$ cat config.mk
export PLATFORM = ihp-sg13g2
export DESIGN_NAME = touch_adc_responder
export DESIGN_NICKNAME = d
export VERILOG_FILES = /design/src/rtl/touch_pkg.sv /design/src/rtl/touch_adc_responder_sync_edge.sv /design/src/rtl/touch_adc_responder.sv
export SDC_FILE = /design/constraint.sdc
export NUM_CORES = 1
export LEC_CHECK = 0
export ABC_CLOCK_PERIOD_IN_PS = 1300
export BUFFER_PORTS_ARGS = -buffer_cell sg13g2_buf_2
export CAP_MARGIN = 20
export CORE_MARGIN = 17
export CORE_UTILIZATION = 52
export DETAILED_ROUTE_END_ITERATION = 16
export GPL_TIMING_DRIVEN = 0
export PLACE_DENSITY = 0.76
export REMOVE_ABC_BUFFERS = 1
export SYNTH_ARGS = -nofsm -noshare
export SYNTH_HDL_FRONTEND = slang
export SYNTH_HIERARCHICAL = 1
export SYNTH_SLANG_ARGS = --single-unit
$ cat constraint.sdc
create_clock -name clk50 -period 1.3 [get_ports clk50]
set_clock_uncertainty 0.05 [all_clocks]
set_input_delay 0.26 -clock clk50 [delete_from_list [all_inputs] [get_ports clk50]]
set_output_delay 0.26 -clock clk50 [all_outputs]
set_load 0.05 [all_outputs]
$ cat src/rtl/touch_pkg.sv
// Shared definitions for the touchscreen ADC responder and its initiator:
// frame geometry, FSM state encoding and a saturating counter helper.
package touch_pkg;

  localparam int unsigned DATA_W    = 12;
  localparam int unsigned LEAD_Z    = 4;
  localparam int unsigned FRAME_LEN = LEAD_Z + DATA_W;
  localparam int unsigned CNT_W     = 5;
  localparam int unsigned ABORT_W   = 8;

  typedef enum logic [1:0] {
    IDLE  = 2'd0,
    SHIFT = 2'd1,
    HOLD  = 2'd2
  } state_e;

  function automatic logic [ABORT_W-1:0] sat_inc(input logic [ABORT_W-1:0] v);
    return (v == '1) ? v : v + ABORT_W'(1);
  endfunction

endpackage

$ cat src/rtl/touch_adc_responder_sync_edge.sv
// Two-flop synchronizer for an asynchronous pin, followed by a history flop
// producing single-cycle rise/fall pulses. Pulses appear in the cycle after
// the second synchronizer stage updates, so a consumer registering them acts
// three clock edges after the pin moved.
module sync_edge #(
  parameter logic RST_VAL = 1'b0
) (
  input  logic clk,
  input  logic rst_n,
  input  logic d_i,
  output logic rise_o,
  output logic fall_o
);

  logic meta_q;
  logic sync_q;
  logic prev_q;

  // Synchronizer chain and edge history; reset to the pin's idle level so
  // leaving reset never fabricates an edge.
  always_ff @(posedge clk or negedge rst_n) begin
    if (!rst_n) begin
      meta_q <= RST_VAL;
      sync_q <= RST_VAL;
      prev_q <= RST_VAL;
    end else begin
      meta_q <= d_i;
      sync_q <= meta_q;
      prev_q <= sync_q;
    end
  end

  assign rise_o = sync_q & ~prev_q;
  assign fall_o = ~sync_q & prev_q;

endmodule

$ cat src/rtl/touch_adc_responder.sv
// Serial responder for a touchscreen ADC initiator. On chip-select assertion
// both channel samples are captured as zero-padded frames and shifted out MSB
// first, advancing on each sclk falling edge so the initiator samples on the
// rising edge. Frames cut short by chip-select release are counted.
module touch_adc_responder #(
  parameter int unsigned DATA_W = touch_pkg::DATA_W,
  parameter int unsigned LEAD_Z = touch_pkg::LEAD_Z
) (
  input  logic              clk50,
  input  logic              reset,
  input  logic              sclk,
  input  logic              nCS,
  input  logic [DATA_W-1:0] sample1,
  input  logic [DATA_W-1:0] sample2,
  output logic              sdata1,
  output logic              sdata2,
  output logic              busy,
  output logic              frame_done,
  output logic [7:0]        abort_cnt
);

  import touch_pkg::*;

  localparam int unsigned FLEN = LEAD_Z + DATA_W;
  localparam logic [CNT_W-1:0] LAST_BIT = CNT_W'(FLEN - 1);

  logic sclk_fall;
  logic sclk_rise_unused;
  logic cs_rise;
  logic cs_fall;

  state_e             state_q, state_d;
  logic [FLEN-1:0]    sr1_q, sr1_d;
  logic [FLEN-1:0]    sr2_q, sr2_d;
  logic [CNT_W-1:0]   cnt_q, cnt_d;
  logic               fd_q, fd_d;
  logic [ABORT_W-1:0] abort_q, abort_d;

  sync_edge #(.RST_VAL(1'b0)) u_sclk_sync (
    .clk    (clk50),
    .rst_n  (reset),
    .d_i    (sclk),
    .rise_o (sclk_rise_unused),
    .fall_o (sclk_fall)
  );

  sync_edge #(.RST_VAL(1'b1)) u_ncs_sync (
    .clk    (clk50),
    .rst_n  (reset),
    .d_i    (nCS),
    .rise_o (cs_rise),
    .fall_o (cs_fall)
  );

  // Frame state, shift registers, bit counter, done pulse and abort counter.
  always_ff @(posedge clk50 or negedge reset) begin
    if (!reset) begin
      state_q <= IDLE;
      sr1_q   <= '0;
      sr2_q   <= '0;
      cnt_q   <= '0;
      fd_q    <= 1'b0;
      abort_q <= '0;
    end else begin
      state_q <= state_d;
      sr1_q   <= sr1_d;
      sr2_q   <= sr2_d;
      cnt_q   <= cnt_d;
      fd_q    <= fd_d;
      abort_q <= abort_d;
    end
  end

  // Next-state logic: a chip-select fall (from IDLE or HOLD) loads a fresh
  // frame; in SHIFT a chip-select rise outranks any coincident sclk edge.
  always_comb begin
    state_d = state_q;
    sr1_d   = sr1_q;
    sr2_d   = sr2_q;
    cnt_d   = cnt_q;
    fd_d    = 1'b0;
    abort_d = abort_q;
    unique case (state_q)
      IDLE: begin
        if (cs_fall) begin
          state_d = SHIFT;
          sr1_d   = {{LEAD_Z{1'b0}}, sample1};
          sr2_d   = {{LEAD_Z{1'b0}}, sample2};
          cnt_d   = '0;
        end
      end
      SHIFT: begin
        if (cs_rise) begin
          state_d = IDLE;
          sr1_d   = '0;
          sr2_d   = '0;
          abort_d = sat_inc(abort_q);
        end else if (sclk_fall) begin
          sr1_d = {sr1_q[FLEN-2:0], 1'b0};
          sr2_d = {sr2_q[FLEN-2:0], 1'b0};
          cnt_d = cnt_q + CNT_W'(1);
          if (cnt_q == LAST_BIT) begin
            state_d = HOLD;
            fd_d    = 1'b1;
          end
        end
      end
      HOLD: begin
        if (cs_fall) begin
          state_d = SHIFT;
          sr1_d   = {{LEAD_Z{1'b0}}, sample1};
          sr2_d   = {{LEAD_Z{1'b0}}, sample2};
          cnt_d   = '0;
        end else if (cs_rise) begin
          state_d = IDLE;
        end
      end
      default: begin
        state_d = IDLE;
      end
    endcase
  end

  assign sdata1     = (state_q == SHIFT) ? sr1_q[FLEN-1] : 1'b0;
  assign sdata2     = (state_q == SHIFT) ? sr2_q[FLEN-1] : 1'b0;
  assign busy       = (state_q == SHIFT);
  assign frame_done = fd_q;
  assign abort_cnt  = abort_q;

endmodule

==> results.txt, run 1 <==
The areal power density over the cells is 836 nW/um2. The fraction of layout cells with a size suffix above 1 came out at 20.7%. The total setup violations reported at the end of the flow came out at 0. Entering global routing, the biggest net connects 9 pins. The leakage power of the design came out at 226 nW. During I/O placement, the number of pins put on the boundary was 40. The first detailed-routing pass ran for 4 iterations.

The kind of cell adding the most delay to the critical path is simple AND/OR/NAND/NOR gates. The number of buffers on the longest clock path came out at 2. The total routing usage reported by global routing came out at 6.79%. The routed length per placed instance is 23.0 um. The count of fill cells added during filler insertion came out at around 440. The mean post-synth cell area is 17.6 um2. The initial antenna violation count was 0. The startpoint identified for the worst register-to-register timing path is u_ncs_sync/prev_q$_DFF_PN1_.

The worst setup path is captured at a register. The run finished with clean final reports. The path class of the lowest-slack min-delay path is input port to register. The repair_antennas step left the layout with diodes totalling 0.

The total wire length came out at 7.45 mm. The wire-length estimate of the detail-placed layout is 5.65 mm. For this design, the CTS-stage hold fixing added 0 buffers. The final weighted congestion of routability-driven global placement is 0.490. The post-route DRC violation count is 0.

Data on the critical path arrives at its endpoint at between 1 and 1.5 ns. Tracing the worst setup path back leads to its startpoint at u_ncs_sync/prev_q$_DFF_PN1_. The number of sinks on the clock net is 54.

The floorplan step defined a die boundary enclosing between 15000 and 20000 um2. The worst hold-check slack came out at 0.0611 ns. The placement row count came out at 24.

The startpoint identified for the worst hold timing path is sclk. Measured along the x axis, the die boundary spans 127 um. The starting utilization of the core area came out at about 54%. The clock tree from TritonCTS is done. The number of tap cells added at floorplan is 0. The clock root buffer is buf_4. The slew at the pin with the worst max-slew slack came out at 0.257 ns. The critical path is of the register to register type. The number of warnings printed during yosys synthesis came out at 5. On the worst path, the slowest cell contributes a delay of around 0.19 ns. Using the TritonRoute via totals, the vias-per-cell ratio works out to 5.92. The count of buffer and inverter cells on the critical path is 2.

Summing internal, switching and leakage power gives 4.34 mW. The number of violations of the max-capacitance limit came out at 0. The tightest slew margin relative to the limit is 89.8%. The first routing iteration left 108 violations. The clock tree synthesis step divided the H-tree into 3 levels. The total global routing overflow is 0. The portion of the clock cycle consumed by the worst path in the final layout is 91.6%.

In this run the remaining antenna-violating nets after routing total 0. In the final design database the tool counted 352 nets. Across the VDD grid, the largest voltage drop is about 9.4 mV. The count of buffers added on input and output ports is 39.

In this run, CTS created clock tree buffers numbering 9. The share of the core filled with cells in the final layout came out at between 60 and 70%. The later-pin clock latency in the skew report came out at 0.23 ns.

The critical path's slowest cell is dfrbpq_1. The number of max-fanout violations in the final report came out at 0. The worst setup path is launched from a register.

The footprint of the multi-input gates came out at between 1500 and 2000 um2. The cell count after synthesis came out at about 260. The die is 127 um tall.

The register area is between 2000 and 3000 um2. Once routing completed, OpenROAD measured the worst setup slack at 0.109 ns. The required time of the critical path is 1.37 ns. The first-pass GRT wire length is around 12 mm. The library cell used most frequently in the layout, excluding fill and tap cells, is dfrbpq_1. The highest fanout seen on the critical path is 5. The signed area change from the synthesized netlist to the final layout is 15.1%. The routed layout has ~1900 vias. The most numerous cell type found on the critical path is nor2b_1. The netlist area before placement is 4520 um2.

The area inside the core boundary came out at approximately 8400 um2. In the layout the commonest cells are dfrbpq_1, buf_2, inv_1, nand2b_1, nor2_1. The peak clock frequency supported by timing is 840 MHz. Setup repair after global routing left no endpoint under its margin. The number of global-route vias before repair is just over 2000. The number of hold-slack violations in the final timing report is 0. OpenSTA, run right after detailed placement, puts the worst setup slack at -0.271 ns. The signal on the critical path passes through nor2b_1, buf_2, buf_1, nor2b_1, nand4_1, nor3_1, nand2b_1.

The final period demand of the worst path is 1.19 ns. The clock transition time at the flip-flop clock pins of the worst setup and hold paths is 0.05 ns. The max-slew violation count came out at 0.
==> registers in the layout (all words and copies together) (netlist names) <==
| register | cells |
|---|---|
| u_sclk_sync/sync_q | 1 |
| u_ncs_sync/prev_q | 1 |
| u_sclk_sync/prev_q | 1 |
| abort_cnt | 8 |
| sr1_q | 16 |
| sr2_q | 16 |
| u_sclk_sync/meta_q | 1 |
| state_q | 2 |
| u_ncs_sync/sync_q | 1 |
| frame_done | 1 |
| cnt_q | 5 |
| u_ncs_sync/meta_q | 1 |
==> report_power, final <==
part | switching [mW] | internal [mW]
clock network | 0.341 | 0.260
registers | 0.178 | 2.80
logic | 0.430 | 0.337
==> final timing paths <==
kind | cells past startpoint | to | slack (ns)
max | 7 | cnt_q[4]$_DFFE_PN0P_ | 0.11
min | 1 | u_sclk_sync/meta_q$_DFF_PN0_ | 0.06
max reg2reg | 7 | cnt_q[4]$_DFFE_PN0P_ | 0.11
min reg2reg | 0 | u_sclk_sync/sync_q$_DFF_PN0_ | 0.15
max in group asynchronous | 4 | sr2_q[14]$_DFFE_PN0P_ | 0.34
min in group asynchronous | 3 | abort_cnt[7]$_DFFE_PN0P_ | 0.43
==> metal layers <==
metal	GRT usage [%]	share of wire, %	up-vias	routed length [um]
Metal1	-	-	1039	-
Metal2	17.9	56	834	4150
Metal3	10.2	42	41	3100
Metal4	0	2.3	4	169
Metal5	0	0.30	-	22
==> area by class of cell <==
| cell class | count | area share (%) |
|---|---|---|
| Sequential cell | 54 | 50.9 |
| Timing Repair Buffer | 68 | 12.0 |
| Multi-Input combinational cell | 158 | 30.8 |
| Inverter | 33 | 3.56 |
| Clock buffer | 9 | 2.51 |
| Clock inverter | 2 | 0.209 |
==> per-stage QoR <==
stage | cell area [um2] | setup TNS, ns | std cells
floorplan | 4410 | -4.32 | 245
global placement | 4760 | -26.00 | 284
detailed placement | 4980 | -3.12 | 313
CTS | 5140 | 0 | 323
global route | 5200 | 0 | 324
finish | 5200 | 0 | 324
==> what timing repair did <==
action	in CTS	in global routing
pin swaps	0	1
gates resized for setup	11	12
endpoints found under the setup margin	38	33
setup buffers	0	2
No activity file was read; power rests on OpenSTA's default activity.
==> inputs of run 2 (changes only) <==
--- a/config.mk
+++ b/config.mk
@@ -9,10 +9,9 @@
 export BUFFER_PORTS_ARGS = -buffer_cell sg13g2_buf_2
 export CAP_MARGIN = 20
 export CORE_MARGIN = 17
-export CORE_UTILIZATION = 52
+export CORE_UTILIZATION = 40
 export DETAILED_ROUTE_END_ITERATION = 16
 export GPL_TIMING_DRIVEN = 0
-export PLACE_DENSITY = 0.76
 export REMOVE_ABC_BUFFERS = 1
 export SYNTH_ARGS = -nofsm -noshare
 export SYNTH_HDL_FRONTEND = slang
==> results.txt, run 2 (synthesis gave the netlist of run 1 again) <==
The flow ran to the end, and the final reports show no timing, DRC or antenna violations. The critical path in this run is classified as register to register. The total setup violations reported at the end of the flow is 0.

The number of ports placed on the die boundary came out at 40. For this design the ratio of total power to cell area is 835 nW/um2. The portion of total power attributed to the clock network is roughly 14%. STA classifies the critical path startpoint as a register. The final non-filler cell area is 5190 um2.

The worst reg-to-reg setup slack came out at between 0.09 and 0.1 ns. The first-pass GRT wire length is around 12 mm. The total global routing overflow came out at 0.

Adding up every negative setup slack in the final design gives 0 ns. The number of sinks on the clock net came out at 54. The number of global-route vias before repair is ~2100. For this run, the detailed router's first-pass iteration total came to 4. The final period demand of the worst path came out at 1.20 ns. From left edge to right edge, the die measures 140 um. At the pin with the least slew margin, the transition time is 0.316 ns. The largest net degree at the start of global routing is 9. The clock reaches the later pin of the worst-skew pair after around 0.23 ns. The area growth from synthesis to layout is 14.8%.

In this run the critical register-to-register path is launched from u_ncs_sync/prev_q$_DFF_PN1_. The floorplan die area is roughly 20000 um2. The most numerous cell type found on the critical path is buf_2. In this run the deepest clock path goes through 2 buffers. The initial antenna violation count is 0.

Global routing consumed, over all layers together, 5.37% of the routing resources. The number of violations of the max-capacitance limit is 0. The cell count of the worst reg-to-reg path came out at 7. The starting utilization of the core area came out at a little over two fifths.

The post-route DRC violation count is 0. The delay of the slowest cell on the worst path came out at 0.27 ns. The power dissipated by switching net loads is roughly 940 uW. TritonCTS built the clock tree. The final weighted congestion of routability-driven global placement came out at 0.484. The total number of cells along the worst setup path is 7.

The number of hold-slack violations in the final timing report came out at 0. The required time of the critical path is about 1.4 ns. Using the TritonRoute via totals, the vias-per-cell ratio works out to 5.79.

The number of buffers created by CTS is 9. Summed over all cells, the static leakage comes to about 370 nW. The routed wire length on Metal4 is 64 um. At the worst endpoint, the arrival time is 1.25 ns. The worst hold-check slack is roughly 0.060 ns.

The worst supply voltage drop on vdd is between 9 and 10 mV. The total wire length came out at 7.52 mm. The clock root buffer is buf_4. The endpoint identified for the worst register-to-register timing path is sr1_q[13]$_DFFE_PN0P_. The combinational fraction of design power is 17.4%. After the first detailed-routing iteration, the DRC count stood at 128. The area inside the core boundary is 10800 um2.

Per report_power, the sequential group accounts for approximately two thirds of the total. The total power came out at 4.33 mW. The vertical extent of the die is roughly 140 um. The count of buffer and inverter cells on the critical path is 2.

The tightest slew margin relative to the limit came out at 87.4%. The highest fanout seen on the critical path is 8. The max-slew violation count came out at 0.

Of the available clock period, the critical path in the final layout requires 92.3%. Following the worst setup path forward leads to its endpoint at sr1_q[13]$_DFFE_PN0P_. Traced cell by cell, the critical path runs through nor2b_1, buf_2, buf_2, or2_1, a21oi_1, nand2_1, o21ai_1. Among all stages on the critical path, the largest delay is contributed by a21oi_1. The count of buffers added on input and output ports is 39. Grouping stages by cell kind, the critical path spends the most delay in compound AO/OA/AOI/OAI gates.

The post-detailed-route count of antenna-violating nets came out at 0. The number of tap cells added at floorplan came out at 0. At the end of the flow, the number of nets in the layout was 354. The switching share of power came out at 21.8%. The count of vias placed by the detailed router is 1886.

In the final layout, the share of cells above drive strength 1 is 19.3%. The peak clock frequency supported by timing is 833 MHz. The number of max-fanout violations in the final report was 0. The source of the critical timing path is u_ncs_sync/prev_q$_DFF_PN1_. The worst hold path belongs to the class input port to register. The depth of the CTS H-tree is 3.

Setup repair after global routing could not meet its margin everywhere. The most common cell after layout, fill and taps aside is dfrbpq_1. The Metal2 layer wirelength in the final routing came out at ~3.9 mm. The internal power component came out at 3.39 mW. The clock transition time at the flip-flop clock pins of the worst setup and hold paths is 0.05 ns. Summed over all nets, the half-perimeter wirelength after detailed placement is ~5.6 mm. The endpoint class of the critical path is a register.

Summed over all nets, wire length on Metal3 after detailed routing comes to 3.60 mm. The total inserted antenna cells came out at 0. In this run the cell area measured after placement is 4980 um2. The placement row count is 27. The routed length per placed instance came out at approximately 23 um. In the layout the commonest cells are dfrbpq_1, buf_2, inv_1, nand2b_1, nor2_1.
## run 2: cell count changes in the layout (fill, tap and decap cells not counted)
cell | previous run | this run
a21oi_2 | 2 | 1
and2_1 | 5 | 7
and2_2 | 2 | 0
buf_8 | 1 | 0
a21oi_1 | 0 | 1
buf_1 | 20 | 23
## run 2: worst min-delay path by stage
stage,start,cells after the start,endpoint
floorplan,u_ncs_sync/meta_q$_DFF_PN1_,0,u_ncs_sync/sync_q$_DFF_PN1_
global placement,u_ncs_sync/meta_q$_DFF_PN1_,0,u_ncs_sync/sync_q$_DFF_PN1_
detailed placement,u_ncs_sync/meta_q$_DFF_PN1_,0,u_ncs_sync/sync_q$_DFF_PN1_
CTS,sclk,1,u_sclk_sync/meta_q$_DFF_PN0_
global route,sclk,1,u_sclk_sync/meta_q$_DFF_PN0_
finish,sclk,1,u_sclk_sync/meta_q$_DFF_PN0_
## run 2: power by group through the flow
stage | clock [mW] | combinational (mW) | sequential [mW]
6_report | 0.606 | 0.754 | 2.97
5_1_grt | 0.684 | 0.833 | 3.00
4_1_cts | 0.622 | 0.749 | 2.97
3_5_place_dp | 0 | 0.740 | 3.00
3_3_place_gp | 0 | 0.691 | 2.99
2_1_floorplan | 0 | 0.419 | 3.06
## run 2: layout make-up
| class | instances | area (um2) |
|---|---|---|
| clock inverter | 2 | 10.9 |
| fill | 637 | 5590 |
| multi-input combinational | 158 | 1590 |
| inverter | 33 | 185 |
| timing repair buffer | 70 | 621 |
| sequential | 54 | 2650 |
| clock buffer | 9 | 131 |
## run 2: worst reg2reg max path, delay by kind of cell (launching register included)
kind	cells	stage delay [ns]
buffers and inverters	2	0.21
and+or+nand+nor	3	0.30
AOI/OAI and AO/OA	2	0.32
DFF	1	0.19
## run 2: what timing repair did
item | in CTS | in global routing
pin swaps | 0 | 1
endpoints found under the setup margin | 30 | 34
hold buffers | 0 | 0
resized for setup | 10 | 7
cloned | 0 | 0
setup buffers | 0 | 4
endpoints found under the hold margin | 0 | 0
## run 2: per-stage QoR
stage                     utilization, %  setup WS [ns]  instances
after global placement              44.2         -0.787        284
final                               48.1         0.0995        326
after floorplan                        -         -0.193        245
after global routing                48.1        -0.0234        326
after detailed placement            46.2         -0.269        313
after CTS                           47.7        -0.0145        323
## run 2: routing by layer
metal	part of all wire [%]	up-vias	GRT usage, %
Metal4	0.85	0	0.0948
Metal5	0	-	0
Metal1	-	1043	-
Metal2	51	831	12.0
Metal3	48	12	9.64
==> inputs of run 3 (changes only) <==
--- a/config.mk
+++ b/config.mk
@@ -12,6 +12,7 @@
 export CORE_UTILIZATION = 40
 export DETAILED_ROUTE_END_ITERATION = 16
 export GPL_TIMING_DRIVEN = 0
+export PLACE_DENSITY = 0.64
 export REMOVE_ABC_BUFFERS = 1
 export SYNTH_ARGS = -nofsm -noshare
 export SYNTH_HDL_FRONTEND = slang
==> results.txt, run 3 (synthesis gave the netlist of run 1 again) <==
The run finished with clean final reports. Data on the critical path arrives at its endpoint at 0.89 ns. The number of sinks on the clock net came out at 54. STA classifies the critical path endpoint as a primary output.

The signed area change from the synthesized netlist to the final layout came out at 15.3%. The terminus of the critical flop-to-flop path is abort_cnt[6]$_DFFE_PN0P_. The number of hold buffers added after cts is 0.

The max-slew violation count came out at 0. Setup violations remaining at the end of the flow were counted as 0. The worst reg-to-reg setup slack is 0.11 ns. The total global routing overflow came out at 0. The vertical extent of the die came out at 140 um.

The number of max-fanout violations in the final report was 0. Once detail routing completed, the nets flagged for antenna violations numbered 0. The largest net degree at the start of global routing came out at 9. In this run switching power makes up between 20% and 30% of total power. The total power is 4.33 mW.

For this design the total switching power over the nets is 943 uW. Derived from the worst setup path, the maximum achievable clock frequency is 835 MHz. The number of antenna diodes in the final layout is 0. The first-pass GRT wire length is 12.5 mm.

The placement row count is 27. The internal power component is 3.39 mW. Measured against its own limit, the worst slew margin works out to 91.0%. The number of hold-slack violations in the final timing report came out at 0. Summed over all cells, the static leakage comes to around 370 nW.

The routed length per placed instance is 23.0 um. The DRC marker count from the first detailed-route iteration came out at about 120. Timing analysis after detailed placement gives a worst setup slack of -0.254 ns. The worst supply voltage drop on vdd came out at 8.52 mV. Counting the fill cells in the layout gives 630. In this run the critical register-to-register path is launched from u_ncs_sync/prev_q$_DFF_PN1_. The count of buffers added on input and output ports is 39. The via density per instance came out at 5.82. The initial antenna violation count is 0. The library cell used most frequently in the layout, excluding fill and tap cells, is dfrbpq_1. The final critical path takes up 92.1% of the cycle. The final period demand of the worst path came out at 1.20 ns. The floorplan die area is 19700 um2.

The routed layout has approximately 1900 vias. The clock transition time at the flip-flop clock pins of the worst setup and hold paths is around 0.050 ns. The sort of element at the start of the critical path is a register. The total area inside the core boundary comes to 10800 um2. The Metal4 capacity usage during global routing is 0%. The portion of total power attributed to the clock network is 13.9%. Leaving out fill and tap cells, the most frequent cells in the layout are dfrbpq_1, buf_2, inv_1, nand2b_1, nor2_1. The clock reaches the later pin of the worst-skew pair after 0.23 ns.

The depth of the CTS H-tree came out at 3. Summed over all layers, the routed wires come to 7.50 mm. The worst path setup slack after routing is 0.103 ns. For the pin with the worst max-slew slack, the measured transition is around 0.23 ns. In this run the worst hold path is classified as input port to register. 40 I/O pins were placed. The number of violations of the max-capacitance limit is 0. The number of global-route vias before repair was between 2000 and 2500. After detailed routing, the number of remaining DRC violations is 0. The relative contribution of sequential cells to total power came out at 68.6%. TritonCTS built the clock tree. The number of buffers created by CTS came out at 9. Summing all flip-flop and latch instances after layout gives approximately 2600 um2. In this run the worst path has a maximum fanout of 5. The fraction of layout cells with a size suffix above 1 came out at a little over a fifth.

The sum of negative setup slack is 0 ns. Summing all multi-input logic gate instances after layout gives roughly 1600 um2. Tracing the worst setup path back leads to its startpoint at state_q[1]$_DFFE_PN0P_. The number of tap cells added at floorplan came out at 0. The detailed placer's ending HPWL came out at 5.69 mm. The Metal2 usage is 13.5%. The initial utilization of the core area, before any placement, comes to 41.9%. In this run the worst setup path terminates at sdata2. In this run the clock root is driven by a buf_4. The combinational fraction of design power is 17.5%.

In this run the power density over the cells is 832 nW/um2. The total routing usage reported by global routing came out at 5.57%. The required time of the critical path came out at 0.99 ns. The total iterations of the first detailed-routing run is 4. After global routing, the most crowded layer is Metal2. In the global route stage, Metal3 resource usage came out at under 10%. The congestion estimate from routability-driven global placement came to ~0.5.

Setup repair after global routing left no endpoint under its margin. The cell count of the worst reg-to-reg path came out at 6. The clock passes through at most 2 buffers. The number of nets in the finished design is 354. The chip width is approximately 140 um.

The worst hold-check slack came out at 0.0628 ns. The kind of critical path is register to primary output.
[run 3: cell types whose count changed in the layout (fill, tap and decap cells not counted)]
cell     previous run  this run
buf_1              23        20
a21oi_2             1         2
buf_2              42        43
and2_2              0         2
a21oi_1             1         0
and2_1              7         5
nor2b_1             3         4
nor2b_2             3         2
buf_4              14        16
[run 3: how the worst min path moves through the flow]
stage	cells after the start	endpoint	from	slack [ns]
final	1	u_sclk_sync/meta_q$_DFF_PN0_	sclk	0.06
after CTS	1	u_sclk_sync/meta_q$_DFF_PN0_	sclk	0.05
after global routing	1	u_sclk_sync/meta_q$_DFF_PN0_	sclk	0.03
after global placement	0	u_ncs_sync/sync_q$_DFF_PN1_	u_ncs_sync/meta_q$_DFF_PN1_	0.13
after floorplan	0	u_ncs_sync/sync_q$_DFF_PN1_	u_ncs_sync/meta_q$_DFF_PN1_	0.13
after detailed placement	0	u_sclk_sync/sync_q$_DFF_PN0_	u_sclk_sync/meta_q$_DFF_PN0_	0.14
[run 3: area by class of cell]
cell class,instances,area share [%]
Multi-Input combinational cell,158,30.7
Inverter,33,3.55
Timing Repair Buffer,70,12.2
Clock buffer,9,2.51
Sequential cell,54,50.8
Clock inverter,2,0.209
[run 3: repair_timing]
action                     in CTS  in global routing
setup buffers                   3                  1
gates resized for setup        13                 10
setup endpoints to repair      36                 37
gates cloned                    0                  0
[run 3: power by group through the flow]
| stage | clock (mW) | combinational, mW | sequential (mW) |
|---|---|---|---|
| floorplan | 0 | 0.419 | 3.06 |
| global placement | 0 | 0.695 | 2.99 |
| detailed placement | 0 | 0.740 | 3.00 |
| CTS | 0.632 | 0.757 | 2.97 |
| global route | 0.683 | 0.851 | 3.01 |
| finish | 0.602 | 0.760 | 2.97 |
[run 3: critical path, cell delays in order, from the launching register on]
cell      delay [ns]
dfrbpq_1        0.19
nand2b_2        0.13
inv_4           0.03
buf_2           0.09
and2_1          0.10
buf_4           0.12
[run 3: routing by layer]
layer | routed length [um] | vias up
Metal2 | 3850 | 827
Metal5 | 0 | -
Metal4 | 100 | 0
Metal3 | 3550 | 28
Metal1 | - | 1041
[run 3: metrics by stage]
step,cells,instance area [um2],util (%)
finish,326,5210,48.3
CTS,326,5170,48.0
global route,326,5210,48.3
global placement,284,4760,44.2
detailed placement,313,4980,46.2
floorplan,245,4410,-
